`src/rtl/io_panel.sv`:
```
`default_nettype none
// ============================================================================
// Module   : io_panel
// Purpose  : Memory-mapped front panel for the CPU data bus. Four writable
//            LED digit registers (0xFC-0xFF) are scanned onto an active-low
//            4-digit 7-segment display, and three synchronised, debounced
//            push buttons are readable at 0xFB.
// Revision : 1.0 - initial release
// ============================================================================
module io_panel #(
  parameter logic [15:0] SCAN_DIV   = 16'd50000,
  parameter logic [19:0] DEB_CYCLES = 20'd500000
) (
  input  logic       clk,
  input  logic       rst_n,
  input  logic [7:0] addr,
  input  logic [7:0] wdata,
  input  logic       we,
  output logic [7:0] rdata,
  input  logic [2:0] btn,
  output logic [7:0] seg_n,
  output logic [3:0] an_n
);

  localparam logic [7:0]  ADDR_BTN  = 8'hFB;
  localparam logic [5:0]  DIG_PAGE  = 6'b111111;   // addresses 0xFC..0xFF
  localparam logic [15:0] SCAN_LAST = SCAN_DIV - 16'd1;
  // The cycle in which a new candidate is captured is already the first
  // stable cycle, so the terminal count is two below DEB_CYCLES. This makes
  // deb change exactly DEB_CYCLES cycles after sync last changed.
  localparam logic [19:0] DEB_LAST  = DEB_CYCLES - 20'd2;

  logic [3:0][7:0] digit;
  logic [2:0]      sync1;
  logic [2:0]      sync2;
  logic [2:0]      cand;
  logic [2:0]      deb;
  logic [19:0]     deb_cnt;
  logic [15:0]     scan_cnt;
  logic [1:0]      idx;

  // Digit registers: stores to 0xFC..0xFF land in D0..D3.
  always_ff @(posedge clk or negedge rst_n) begin
    if (!rst_n) begin
      digit <= {4{8'hFF}};
    end else if (we && (addr[7:2] == DIG_PAGE)) begin
      digit[addr[1:0]] <= wdata;
    end
  end

  // Two-flop synchroniser for the asynchronous button inputs.
  always_ff @(posedge clk or negedge rst_n) begin
    if (!rst_n) begin
      sync1 <= 3'b000;
      sync2 <= 3'b000;
    end else begin
      sync1 <= btn;
      sync2 <= sync1;
    end
  end

  // Vector debouncer: deb follows sync only after it has been stable long enough.
  always_ff @(posedge clk or negedge rst_n) begin
    if (!rst_n) begin
      cand    <= 3'b000;
      deb     <= 3'b000;
      deb_cnt <= 20'd0;
    end else if (sync2 != cand) begin
      cand    <= sync2;
      deb_cnt <= 20'd0;
    end else if (deb_cnt == DEB_LAST) begin
      deb     <= cand;
    end else begin
      deb_cnt <= deb_cnt + 20'd1;
    end
  end

  // Scan timer: dwell SCAN_DIV cycles per digit, then advance the index.
  always_ff @(posedge clk or negedge rst_n) begin
    if (!rst_n) begin
      scan_cnt <= 16'd0;
      idx      <= 2'd0;
    end else if (scan_cnt == SCAN_LAST) begin
      scan_cnt <= 16'd0;
      idx      <= idx + 2'd1;
    end else begin
      scan_cnt <= scan_cnt + 16'd1;
    end
  end

  // Registered display drive: anode and segments always update together.
  always_ff @(posedge clk or negedge rst_n) begin
    if (!rst_n) begin
      seg_n <= 8'hFF;
      an_n  <= 4'b1111;
    end else begin
      an_n  <= ~(4'b0001 << idx);
      seg_n <= digit[idx];
    end
  end

  // Zero-wait-state read decode; only the button page returns data.
  always_comb begin
    rdata = 8'h00;
    if (addr == ADDR_BTN) begin
      rdata = {5'b00000, deb};
    end
  end

endmodule
`default_nettype wire

```
`config.mk`:
```
export PLATFORM = ihp-sg13g2
export DESIGN_NAME = io_panel
export DESIGN_NICKNAME = d
export VERILOG_FILES = /design/src/rtl/io_panel.sv
export SDC_FILE = /design/constraint.sdc
export NUM_CORES = 1
export LEC_CHECK = 0
export BUFFER_PORTS_ARGS = -buffer_cell sg13g2_buf_2
export CAP_MARGIN = 20
export CORE_MARGIN = 30
export CORE_UTILIZATION = 51
export CTS_BUF_LIST = sg13g2_buf_8
export DETAILED_ROUTE_END_ITERATION = 10
export PLACE_DENSITY = 0.83
export SLEW_MARGIN = 20
export SYNTH_ARGS = -nofsm -noshare
export SYNTH_HDL_FRONTEND = slang
export SYNTH_SLANG_ARGS = --single-unit
export TNS_END_PERCENT = 30
```
`constraint.sdc`:
```
create_clock -name clk -period 2.2 [get_ports clk]
set_input_delay 0.33 -clock clk [delete_from_list [all_inputs] [get_ports clk]]
set_output_delay 0.33 -clock clk [all_outputs]
set_load 0.05 [all_outputs]
```
# == Word-level counts from Yosys, hierarchy flattened ==
# Cells that the tools add are included.
# word_totals
elab_cells,40
reg_bits,94
out_inout_bits,20
inputBits,22
# op_classes
reduce_logical,3
shifts,1
eq_ne,6
mux,9
n_lt_le_gt_ge,3
n_bitwise,2
n_addsub,3
# op_table
operator,count
two-way mux 20 bit,2
bitwise mux 32 bit,1
adder 20 x 1 -> 20 bit (second input constant),1
== test 20 x 19 -> 1 bit (second input constant),1
adder 16 x 1 -> 16 bit (second input constant),1
binary-select mux 8 bit (select 2 bit),1
demux 8 bit (select 2 bit),1
== test 16 bit (second input constant),1
two-way mux 16 bit,1
two-way mux 8 bit,2
== test 8 bit (second input constant),1
== test 6 bit (second input constant),1
< comparator 2 x 3 -> 1 bit (second input constant),2
inverter 4 bit,1
<< shifter 1 x 2 -> 4 bit (first input constant),1
two-way mux 3 bit,1
!= test 3 bit,1
adder 2 x 1 -> 2 bit (second input constant),1
greater-or-equal comparator 2 x 1 -> 1 bit (second input constant),1
logical AND 1 bit,2
!= test 2 bit (second input constant),1
AND reduction 2 bit,1
inverter 1 bit,1

# == Longest topological paths before layout ==
# Gate-level depths: netlist of the first run.
# depth
depth_word,5
ltp_mapped,6
ltp_nobuf,4

# == Least setup slack after synthesis of the first run ==
# Ideal clock, no wire load.
# synth_path
kind,input-to-output
startpoint,input port addr[7]
endpoint,output port rdata[0]
path_buffers,0
t_arrival_ns,0.929
setup_slack_ns,0.941
path_stages,3
required_time_ns,1.870
cell_sequence,and4_1 > and4_1 > and2_1
# synth_via
elab_chain_len,2
# synth_lines
item,line_no,rtl
start: declaration,16,"input logic [7:0] addr,"
== test 8 bit,105,if (addr == ADDR_BTN) begin
two-way mux 3 bit,105,
end: declaration,19,"output logic [7:0] rdata,"
# No other way between the ends.

# == Worst setup path after layout of the first run ==
# layout_path
startpoint,input port addr[7]
endpoint,output port rdata[2]
# Same word-level chain as after synthesis.

==> impl_metrics.ini, run 1 <==
[run_status]
status = finished, violations left
violations = fanout limit

[synthesis]
synth_ff_type = dfrbpq_1
netlist_instances = 363
yosys.cell_types.count = 27
yosysTopAreaCell = dfrbpq_1
synthTopCellsByCount = 94 x dfrbpq_1, 39 x nand2_1, 39 x o21ai_1
ys_ff_latch = 94
syn_area_um2 = 7370
avgSynthCellArea_um2 = 20.3
netlist.area_leader.share_pct = 62.5
synthTopCellsByArea = dfrbpq_1 62%, o21ai_1 4.8%, xnor2_1 4.7%, mux4_1 4.1%, nand2_1 3.8%
yosysWarnings = 1
yosysMostFrequentCell = dfrbpq_1
ys_seq_area_share_pct = 62.5

[worst_hold_path]
min_to = sync1[2]
min_from = btn[2]
hold_path_depth = 1
min_path_type = primary input to flop

[timing]
fin_setup_tns_ns = 0
slew_viol_final = 0
rsz0062_at_grt = no
finalCritPeriodShare_pct = 65.9
hold_viol = 0
period_minus_slack_ns = 1.45
max-slew-margin-rel_pct = 83.8
fmax_mhz = 689
drv_fanout = 1
worst_clock_skew_ns = 0.00354
tightest_slew_ns = 0.407
setup_viol_count_final = 0

[clock_network]
clockBufferDepth = 2
cts-root-buf = buf_8
cts_hold_buf = 0
clock_latency_ns = 0.23
postCtsResizedCells = 0
post-cts-setup-buffers = 0
clkSinkCount = 94
cts_tree = done
cts_buffers = 17
htreeDepth = 4
path_clk_slew_ns = 0.03

[pwr]
p_leak_nw = 409
swShare_pct = 13.9
finalPower_mw = 3.43
p_switching_uw = 475
pwr-share-clk_pct = 27.8
comb_power_share_pct = 3.1
sequentialPowerShare_pct = 69.1
powerDensity_nw_per_um2 = 420
intPower_mw = 2.95
ir_worst_vdd_v = 0.00381

[worst_setup_path]
r2r-end = deb_cnt[18]
cp.arrival_ns = 1.12
cp-start-kind = primary input
end_kind = output port
r2r_cells = 5
reg2reg_from = deb_cnt[2]
worstPathRequired_ns = 1.87
worstPathMaxFanout = 5
r2r_slack_ns = 0.92
crit_type = primary input to output port

[global_route]
grt_max_degree = 17
grt_pass1_wl_mm = 18.2
antenna_found_initial = 0
grt.total_usage_pct = 4.80
grt_pass1_vias = 2827
grt_remaining_overflow = 0

[drt]
drt-initial-drc-count = 128
post_drt_wl_per_cell_um = 26.1
dr.pass1.iters = 4
route.detailed.drc = 0
via_count = 2727
ant_nets = 0
wirelength_mm = 11.2
via_per_inst = 6.39

[cells_and_area]
num_antenna_cells = 0
finalNonFillerCells = 427
drive_above_1_share_pct = 12.9
nNetsFinal = 449
synthToLayoutAreaGrowth_pct = 10.8
finalCoreUtilization_pct = 58.3
fin_area_um2 = 8170

[die]
initial_core_util_pct = 52.6
num_io_pins = 42
die_area_um2 = 32500
die_w_um = 180
std_cell_rows = 31
die_y_um = 180
core-area_um2 = 14000
nWellTaps = 0

[job]
maxCapViolCount = 0

[place]
io_buffers = 36
dp_hpwl_mm = 8.64
place.gp.congestion = 0.518
placedCellCount = 408
place_area_um2 = 7760
## kinds of logic after synthesis
group / share of synthesized area [%]
multiplexers: 4.87
other: 0.0984
buffers and inverters: 4.09
AND/OR/NAND/NOR: 16.5
flip-flops: 62.5
XOR/XNOR: 6.30
AO/OA/AOI/OAI: 5.66
## stage by stage
step / setup slack, ns / hold slack (ns)
after floorplan: 0.941 / 0.184
after global placement: 0.764 / 0.185
after detailed placement: 0.731 / 0.186
after CTS: 0.744 / 0.177
after global routing: 0.706 / 0.168
final: 0.749 / 0.191
## layout by cell type, fill, tap and decap left out, types with 3 or more instances in the layout
master and n:
nand4_1 18, tielo 5, nor2b_1 5, mux4_1 8, or3_1 6, nand3_1 10
nand2_1 39, a21oi_1 7, mux2_1 3, dfrbpq_1 94, nor3_1 4, and2_1 7
buf_1 29, xor2_1 8, buf_2 36, and4_1 5, inv_1 24, xnor2_1 24
buf_8 17, nor4_1 6, nor2_1 24, o21ai_1 39
## worst max-delay path by stage
stage / startpoint / slack (ns) / end / cells after the start
6_report: addr[7] / 0.75 / rdata[2] / 5
5_1_grt: addr[7] / 0.71 / rdata[2] / 5
4_1_cts: addr[7] / 0.74 / rdata[2] / 5
3_5_place_dp: addr[7] / 0.73 / digit[12] / 5
3_3_place_gp: addr[7] / 0.76 / rdata[1] / 5
2_1_floorplan: addr[7] / 0.94 / rdata[0] / 3
## worst max-delay path: stages
cell and delay (ns):
buf_2 0.05, and4_1 0.22, and4_1 0.25, and2_1 0.12, buf_2 0.15
## layer usage
metal,GRT usage [%],wire length [µm],up-vias
Metal1,-,-,1443
Metal2,12.3,6230,1254
Metal3,7.45,4800,30
Metal4,0,133,0
Metal5,0,0,-
## power groups by stage
stage | combinational [mW] | sequential [mW] | clock, mW
after floorplan | 0.0517 | 2.38 | 0
after global routing | 0.117 | 2.37 | 1.03
after global placement | 0.103 | 2.39 | 0
after CTS | 0.106 | 2.37 | 0.976
final | 0.106 | 2.37 | 0.954
after detailed placement | 0.106 | 2.39 | 0
## flip-flops by register name (all words and copies together), names as in the netlist
signal    flops
idx           2
deb           3
scan_cnt     16
digit        32
an_n          4
sync1         3
seg_n         8
sync2         3
deb_cnt      20
cand          3
## layout make-up
type / instances / area [µm²]
sequential: 94 / 4600
tie: 5 / 36.3
fill: 705 / 5840
timing repair buffer: 65 / 537
clock buffer: 17 / 401
multi-input combinational: 222 / 2460
clock inverter: 2 / 10.9
inverter: 22 / 120
Note: power is estimated with default switching activity, not from simulation.
==> run 2: changes to the inputs <==
--- a/config.mk
+++ b/config.mk
@@ -5,6 +5,7 @@
 export SDC_FILE = /design/constraint.sdc
 export NUM_CORES = 1
 export LEC_CHECK = 0
+export ABC_AREA = 1
 export BUFFER_PORTS_ARGS = -buffer_cell sg13g2_buf_2
 export CAP_MARGIN = 20
 export CORE_MARGIN = 30
==> constraint.sdc (replaced) <==
create_clock -name clk -period 1.44 [get_ports clk]
set_input_delay 0.216 -clock clk [delete_from_list [all_inputs] [get_ports clk]]
set_output_delay 0.216 -clock clk [all_outputs]
set_load 0.05 [all_outputs]
==> run 2 against run 1 <==
The run still ends with fanout limit unresolved. Total power rose by 53%. Global-route usage up 0.36 points. Clock power rose by 54%. Combinational power rose by 57%. Design area rose by 0.71%. Cell count is 15% higher. Die area is 1.1% lower. Utilization up 0.89 points. Area after synthesis down 1.6%. Sequential power increased by 52%. Count of clock-buffer cells in the layout unchanged. Largest power group unchanged.
==> impl_metrics.ini, run 2 <==
[run_status]
status = finished, violations left
violations = fanout limit

[die]
die_y_um = 179
core-area_um2 = 13900
num_io_pins = 42
die_area_um2 = 32100
initial_core_util_pct = 52.2
nWellTaps = 0
std_cell_rows = 31
die_w_um = 179

[job]
maxCapViolCount = 0

[drt]
via_count = 2959
drt-initial-drc-count = 97
wl_metal4_um = 263
via_per_inst = 6.03
wl_metal2_mm = 6.71
wirelength_mm = 11.9
metal3_length_mm = 4.96
dr.pass1.iters = 4
route.detailed.drc = 0
ant_nets = 0
post_drt_wl_per_cell_um = 24.3

[synthesis]
synth_compound_area_share_pct = 5.88
ys_seq_area_share_pct = 63.5
avgSynthCellArea_um2 = 17.7
synthTopCellsByCount = 94 x dfrbpq_1, 52 x nor2_1, 49 x nand2_1
yosysMostFrequentCell = dfrbpq_1
yosysTopAreaCell = dfrbpq_1
syn_area_um2 = 7250
synth-simple-area-share_pct = 22.6
synthTopCellsByArea = dfrbpq_1 63%, o21ai_1 5.3%, nor2_1 5.2%, nand2_1 4.9%, nor3_1 3.8%
ys_ff_latch = 94
yosys.cell_types.count = 23
netlist_instances = 410
synth_ff_type = dfrbpq_1
synth_comb_area_leader = simple AND/OR/NAND/NOR gates
yosysWarnings = 1
synthXorXnorAreaFrac_pct = 2.00
synthMuxAreaShare_pct = 0.751
netlist.area_leader.share_pct = 63.5

[worst_setup_path]
worstPathRequired_ns = 1.53
slowest_stage = dfrbpq_1
crit_type = flop to flop
r2r_cells = 9
cp.arrival_ns = 1.43
crit_top_cell = buf_1
path_cells = nand2_1 > nor4_2 > nand4_1 > buf_1 > buf_1 > inv_1 > nand2b_1 > and2_1 > nor3_1
worstPathMaxFanout = 4
slowest_delay_ns = 0.21
r2r-end = deb_cnt[14]
cp-start-kind = flop
reg2reg_from = deb_cnt[6]
r2r_slack_ns = 0.1
end_kind = flop

[worst_hold_path]
min_to = sync1[0]
min_from = btn[0]
min_path_type = primary input to flop
hold_path_depth = 1

[cells_and_area]
fill_cells = 692
drive_above_1_share_pct = 13.8
finalNonFillerCells = 491
mostFrequentLayoutCells = 94 x dfrbpq_1, 52 x nor2_1, 49 x nand2_1
synthToLayoutAreaGrowth_pct = 13.4
top_regs = digit (32), deb_cnt (20), scan_cnt (16)
largest_register = digit
nNetsFinal = 513
num_antenna_cells = 0
largest_reg_flops = 32
final_common_cell = dfrbpq_1

[timing]
slew_viol_final = 0
max-slew-margin-rel_pct = 86.1
tightest_slew_ns = 0.347
worst_clock_skew_ns = 0.00463
fmax_mhz = 745
drv_fanout = 1
setup_viol_count_final = 0
finalCritPeriodShare_pct = 93.2
hold_viol = 0
setup_slack_ns = 0.0974
fin_setup_tns_ns = 0
rsz0062_at_grt = yes
period_minus_slack_ns = 1.34

[place]
placedCellCount = 470
dp_hpwl_mm = 9.03
post-place-ws_ns = 0.0760
place.gp.congestion = 0.519
io_buffers = 36

[clock_network]
clkSinkCount = 94
clock_latency_ns = 0.23
clockBufferDepth = 2
cts_tree = done
cts_buffers = 17
cts-root-buf = buf_8
htreeDepth = 4
path_clk_slew_ns = 0.03

[global_route]
grt_pass1_wl_mm = 18.8
grt_remaining_overflow = 0
grt.total_usage_pct = 5.16
grt_pass1_vias = 2975
grt_max_degree = 17
antenna_found_initial = 0

[pwr]
ir_worst_vdd_v = 0.00658
powerDensity_nw_per_um2 = 638
p_leak_nw = 403
## run 2: changes by cell type in the layout (fill, tap and decap cells not counted), sizes merged, moves of 6 or more
cell and change:
buf +12, inv +22, mux4 -8, nand2 +13, nand4 -13, nor2 +28, nor2b +7, nor3 +28
nor4 +6, or3 -6, xnor2 -17
## run 2: logic make-up after synthesis
family | after synthesis
muxes | 3
AOI/OAI and AO/OA | 47
xor gates and xnor gates | 10
and+or+nand+nor | 192
buffers and inverters | 63
other | 1
DFF | 94
## run 2: timing repair
| item | 4_1_cts | 5_1_grt |
|---|---|---|
| resized for setup | 0 | 4 |
| hold buffers | 0 | 0 |
| hold endpoints to repair | 0 | 0 |
| setup buffers | 0 | 2 |
| setup endpoints to repair | 0 | 7 |
## run 2: cell type report
class / count / area, µm² / area share [%]
flip-flops and latches: 94 / 4600 / 56.0
clock buffers: 17 / 401 / 4.87
inverters: 44 / 240 / 2.91
multi-input cells: 252 / 2290 / 27.9
tie cells: 5 / 36.3 / 0.441
repair buffers: 77 / 642 / 7.81
clock inverters: 2 / 10.9 / 0.132
## run 2: how the worst max path moves through the flow
| stage | from | endpoint | slack, ns | cells past startpoint |
|---|---|---|---|---|
| final | deb_cnt[6] | deb_cnt[14] | 0.1 | 9 |
| after global routing | scan_cnt[0] | scan_cnt[15] | -0.009 | 9 |
| after CTS | deb_cnt[2] | deb_cnt[18] | 0.05 | 8 |
| after detailed placement | deb_cnt[2] | deb_cnt[17] | 0.08 | 8 |
| after global placement | deb_cnt[2] | deb_cnt[19] | 0.13 | 8 |
| after floorplan | scan_cnt[0] | scan_cnt[15] | 0.01 | 9 |
## run 2: through the flow
stage | area [µm²] | util (%) | total power, mW | hold slack (ns)
after global placement | 7770 | 55.9 | 3.80 | 0.186
after detailed placement | 7770 | 55.9 | 3.81 | 0.186
after global routing | 8230 | 59.2 | 5.37 | 0.0520
after CTS | 8180 | 58.9 | 5.27 | 0.0630
after floorplan | 7280 | - | 3.72 | 0.184
final | 8230 | 59.2 | 5.25 | 0.0769
## run 2: power breakdown
group	internal [mW]	total, mW	switching [mW]
combinational	0.0528	0.166	0.113
clock	0.863	1.47	0.606
sequential	3.59	3.61	0.0204
## run 2: critical path, delay by kind of cell, from the launching register on
kind / cells / cell delay, ns
buffers and inverters: 3 / 0.27
DFF: 1 / 0.21
and+or+nand+nor: 6 / 0.73
## run 2: layer usage
| metal | GRT usage (%) | vias up | share of wire [%] |
|---|---|---|---|
| Metal1 | - | 1569 | - |
| Metal2 | 13.2 | 1334 | 56 |
| Metal3 | 7.92 | 56 | 42 |
| Metal4 | 0.0421 | 0 | 2.2 |
| Metal5 | 0 | - | 0 |
==> run 3: changes to the inputs <==
--- a/config.mk
+++ b/config.mk
@@ -12,7 +12,9 @@
 export CORE_UTILIZATION = 51
 export CTS_BUF_LIST = sg13g2_buf_8
 export DETAILED_ROUTE_END_ITERATION = 10
+export MAX_ROUTING_LAYER = Metal4
 export PLACE_DENSITY = 0.83
+export SETUP_SLACK_MARGIN = 0.5
 export SLEW_MARGIN = 20
 export SYNTH_ARGS = -nofsm -noshare
 export SYNTH_HDL_FRONTEND = slang
==> run 3 against run 2 <==
The run still ends with fanout limit unresolved. Combinational power grew 7%. Total power grew 1.6%. Critical path type unchanged. Die area is the same. Clock power grew 5%. Non-clock buffer count grew 52. Clock skew is essentially flat. Cell count grew 13%. Sequential power is essentially flat. First-iteration DRC count grew 90%. Utilization grew 5.6 points. Critical path depth grew 4. Critical endpoint is now scan_cnt[6].
==> impl_metrics.ini, run 3 (synthesis results as in run 2) <==
[drt]
wirelength_mm = 13.8
metal3_length_mm = 5.33
via_per_inst = 6.01
via_count = 3322
route.detailed.drc = 0
wl_metal2_mm = 7.61
drt-initial-drc-count = 184
ant_nets = 0
wl_metal4_um = 904
post_drt_wl_per_cell_um = 25.0
dr.pass1.iters = 4

[worst_setup_path]
crit_type = flop to flop
worstPathMaxFanout = 6
worstPathBufferInverterCount = 9
slowest_delay_ns = 0.19
cp-start-kind = flop
end_kind = flop
worstPathRequired_ns = 1.55
path_cells = nand2_2 > nor3_2 > buf_1 > buf_1 > buf_1 > buf_1 > buf_1 > buf_2 > buf_8 > nand3_1 > inv_2 > buf_1 > nor3_2
critPathTopFamily = buffers and inverters
cp.arrival_ns = 1.51
crit_top_cell = buf_1
slowest_stage = dfrbpq_2

[run_status]
violations = fanout limit
status = finished, violations left

[cells_and_area]
finalNonFillerCells = 553
finalCoreUtilization_pct = 64.8
largest_register = digit
synthToLayoutAreaGrowth_pct = 24.2
fill_cells = 645
final_common_cell = dfrbpq_1
drive_above_1_share_pct = 25.3
mostFrequentLayoutCells = 80 x dfrbpq_1, 74 x buf_1, 49 x inv_1
nNetsFinal = 565
num_antenna_cells = 0
largest_reg_flops = 32
fin_area_um2 = 9010
top_regs = digit (32), deb_cnt (20), scan_cnt (16)

[clock_network]
path_clk_slew_ns = 0.03
cts_buffers = 17
clockBufferDepth = 2
clock_latency_ns = 0.23
clkSinkCount = 94
cts_tree = done
cts_hold_buf = 0
htreeDepth = 4
cts-root-buf = buf_8

[global_route]
grt_max_degree = 17
grt_remaining_overflow = 0
grt.total_usage_pct = 8.17
antenna_found_initial = 0
grt_pass1_vias = 3276
grt_pass1_wl_mm = 21.3

[timing]
tightest_slew_ns = 0.285
fmax_mhz = 717
rsz0062_at_grt = yes
worst_clock_skew_ns = 0.00465
finalCritPeriodShare_pct = 96.9
drv_fanout = 1
slew_viol_final = 0
setup_viol_count_final = 0
fin_setup_tns_ns = 0
setup_slack_ns = 0.0451
max-slew-margin-rel_pct = 88.6
hold_viol = 0
period_minus_slack_ns = 1.39
fin_hold_ws_ns = 0.0741

[die]
die_y_um = 179
initial_core_util_pct = 52.2
die_w_um = 179
nWellTaps = 0
num_io_pins = 42
die_area_um2 = 32100
std_cell_rows = 31
core-area_um2 = 13900

[place]
place_area_um2 = 7820
placedCellCount = 467
post-place-ws_ns = 0.121
dp_hpwl_mm = 9.14
io_buffers = 36
place.gp.congestion = 0.635

[worst_hold_path]
min_path_type = primary input to flop

[pwr]
powerDensity_nw_per_um2 = 592
p_leak_nw = 366
ir_worst_vdd_v = 0.00531
finalPower_mw = 5.33

[job]
maxCapViolCount = 0
## run 3: cell types whose count changed in the layout (fill, tap and decap cells not counted), sizes merged
cell,before,now
inv,46,56
buf,94,146
## run 3: worst paths after layout
kind                        startpoint     endpoint  cells after the start  slack (ns)
max                        scan_cnt[0]  scan_cnt[6]                     13        0.05
min                             btn[2]     sync1[2]                      1        0.07
max reg2reg                scan_cnt[0]  scan_cnt[6]                     13        0.05
min reg2reg                   sync1[2]     sync2[2]                      0        0.19
max in group asynchronous        rst_n   deb_cnt[7]                      3        0.74
min in group asynchronous        rst_n     seg_n[1]                      1        0.24
## run 3: area by class of cell
| type | count | area (µm²) | share of cell area (%) |
|---|---|---|---|
| Clock buffer | 17 | 401 | 4.45 |
| Sequential cell | 94 | 4630 | 51.4 |
| Inverter | 44 | 252 | 2.80 |
| Clock inverter | 12 | 65.3 | 0.725 |
| Tie cell | 5 | 36.3 | 0.403 |
| Multi-Input combinational cell | 252 | 2460 | 27.3 |
| Timing Repair Buffer | 129 | 1160 | 12.9 |
## run 3: per-layer routing
metal,GRT usage (%),part of all wire [%],vias up
Metal5,-,0,-
Metal4,0.239,6.5,0
Metal3,8.47,38,150
Metal2,15.7,55,1494
Metal1,-,-,1678
## run 3: power breakdown
part,internal [mW],switching [mW]
combinational,0.0606,0.117
clock,0.885,0.652
sequential,3.60,0.0218
## run 3: repair_timing
item                                    4_1_cts  5_1_grt
setup buffers                                40       17
pin swaps                                    21       24
endpoints found under the setup margin       59       76
resized for setup                            34       32
gates cloned                                  0        0
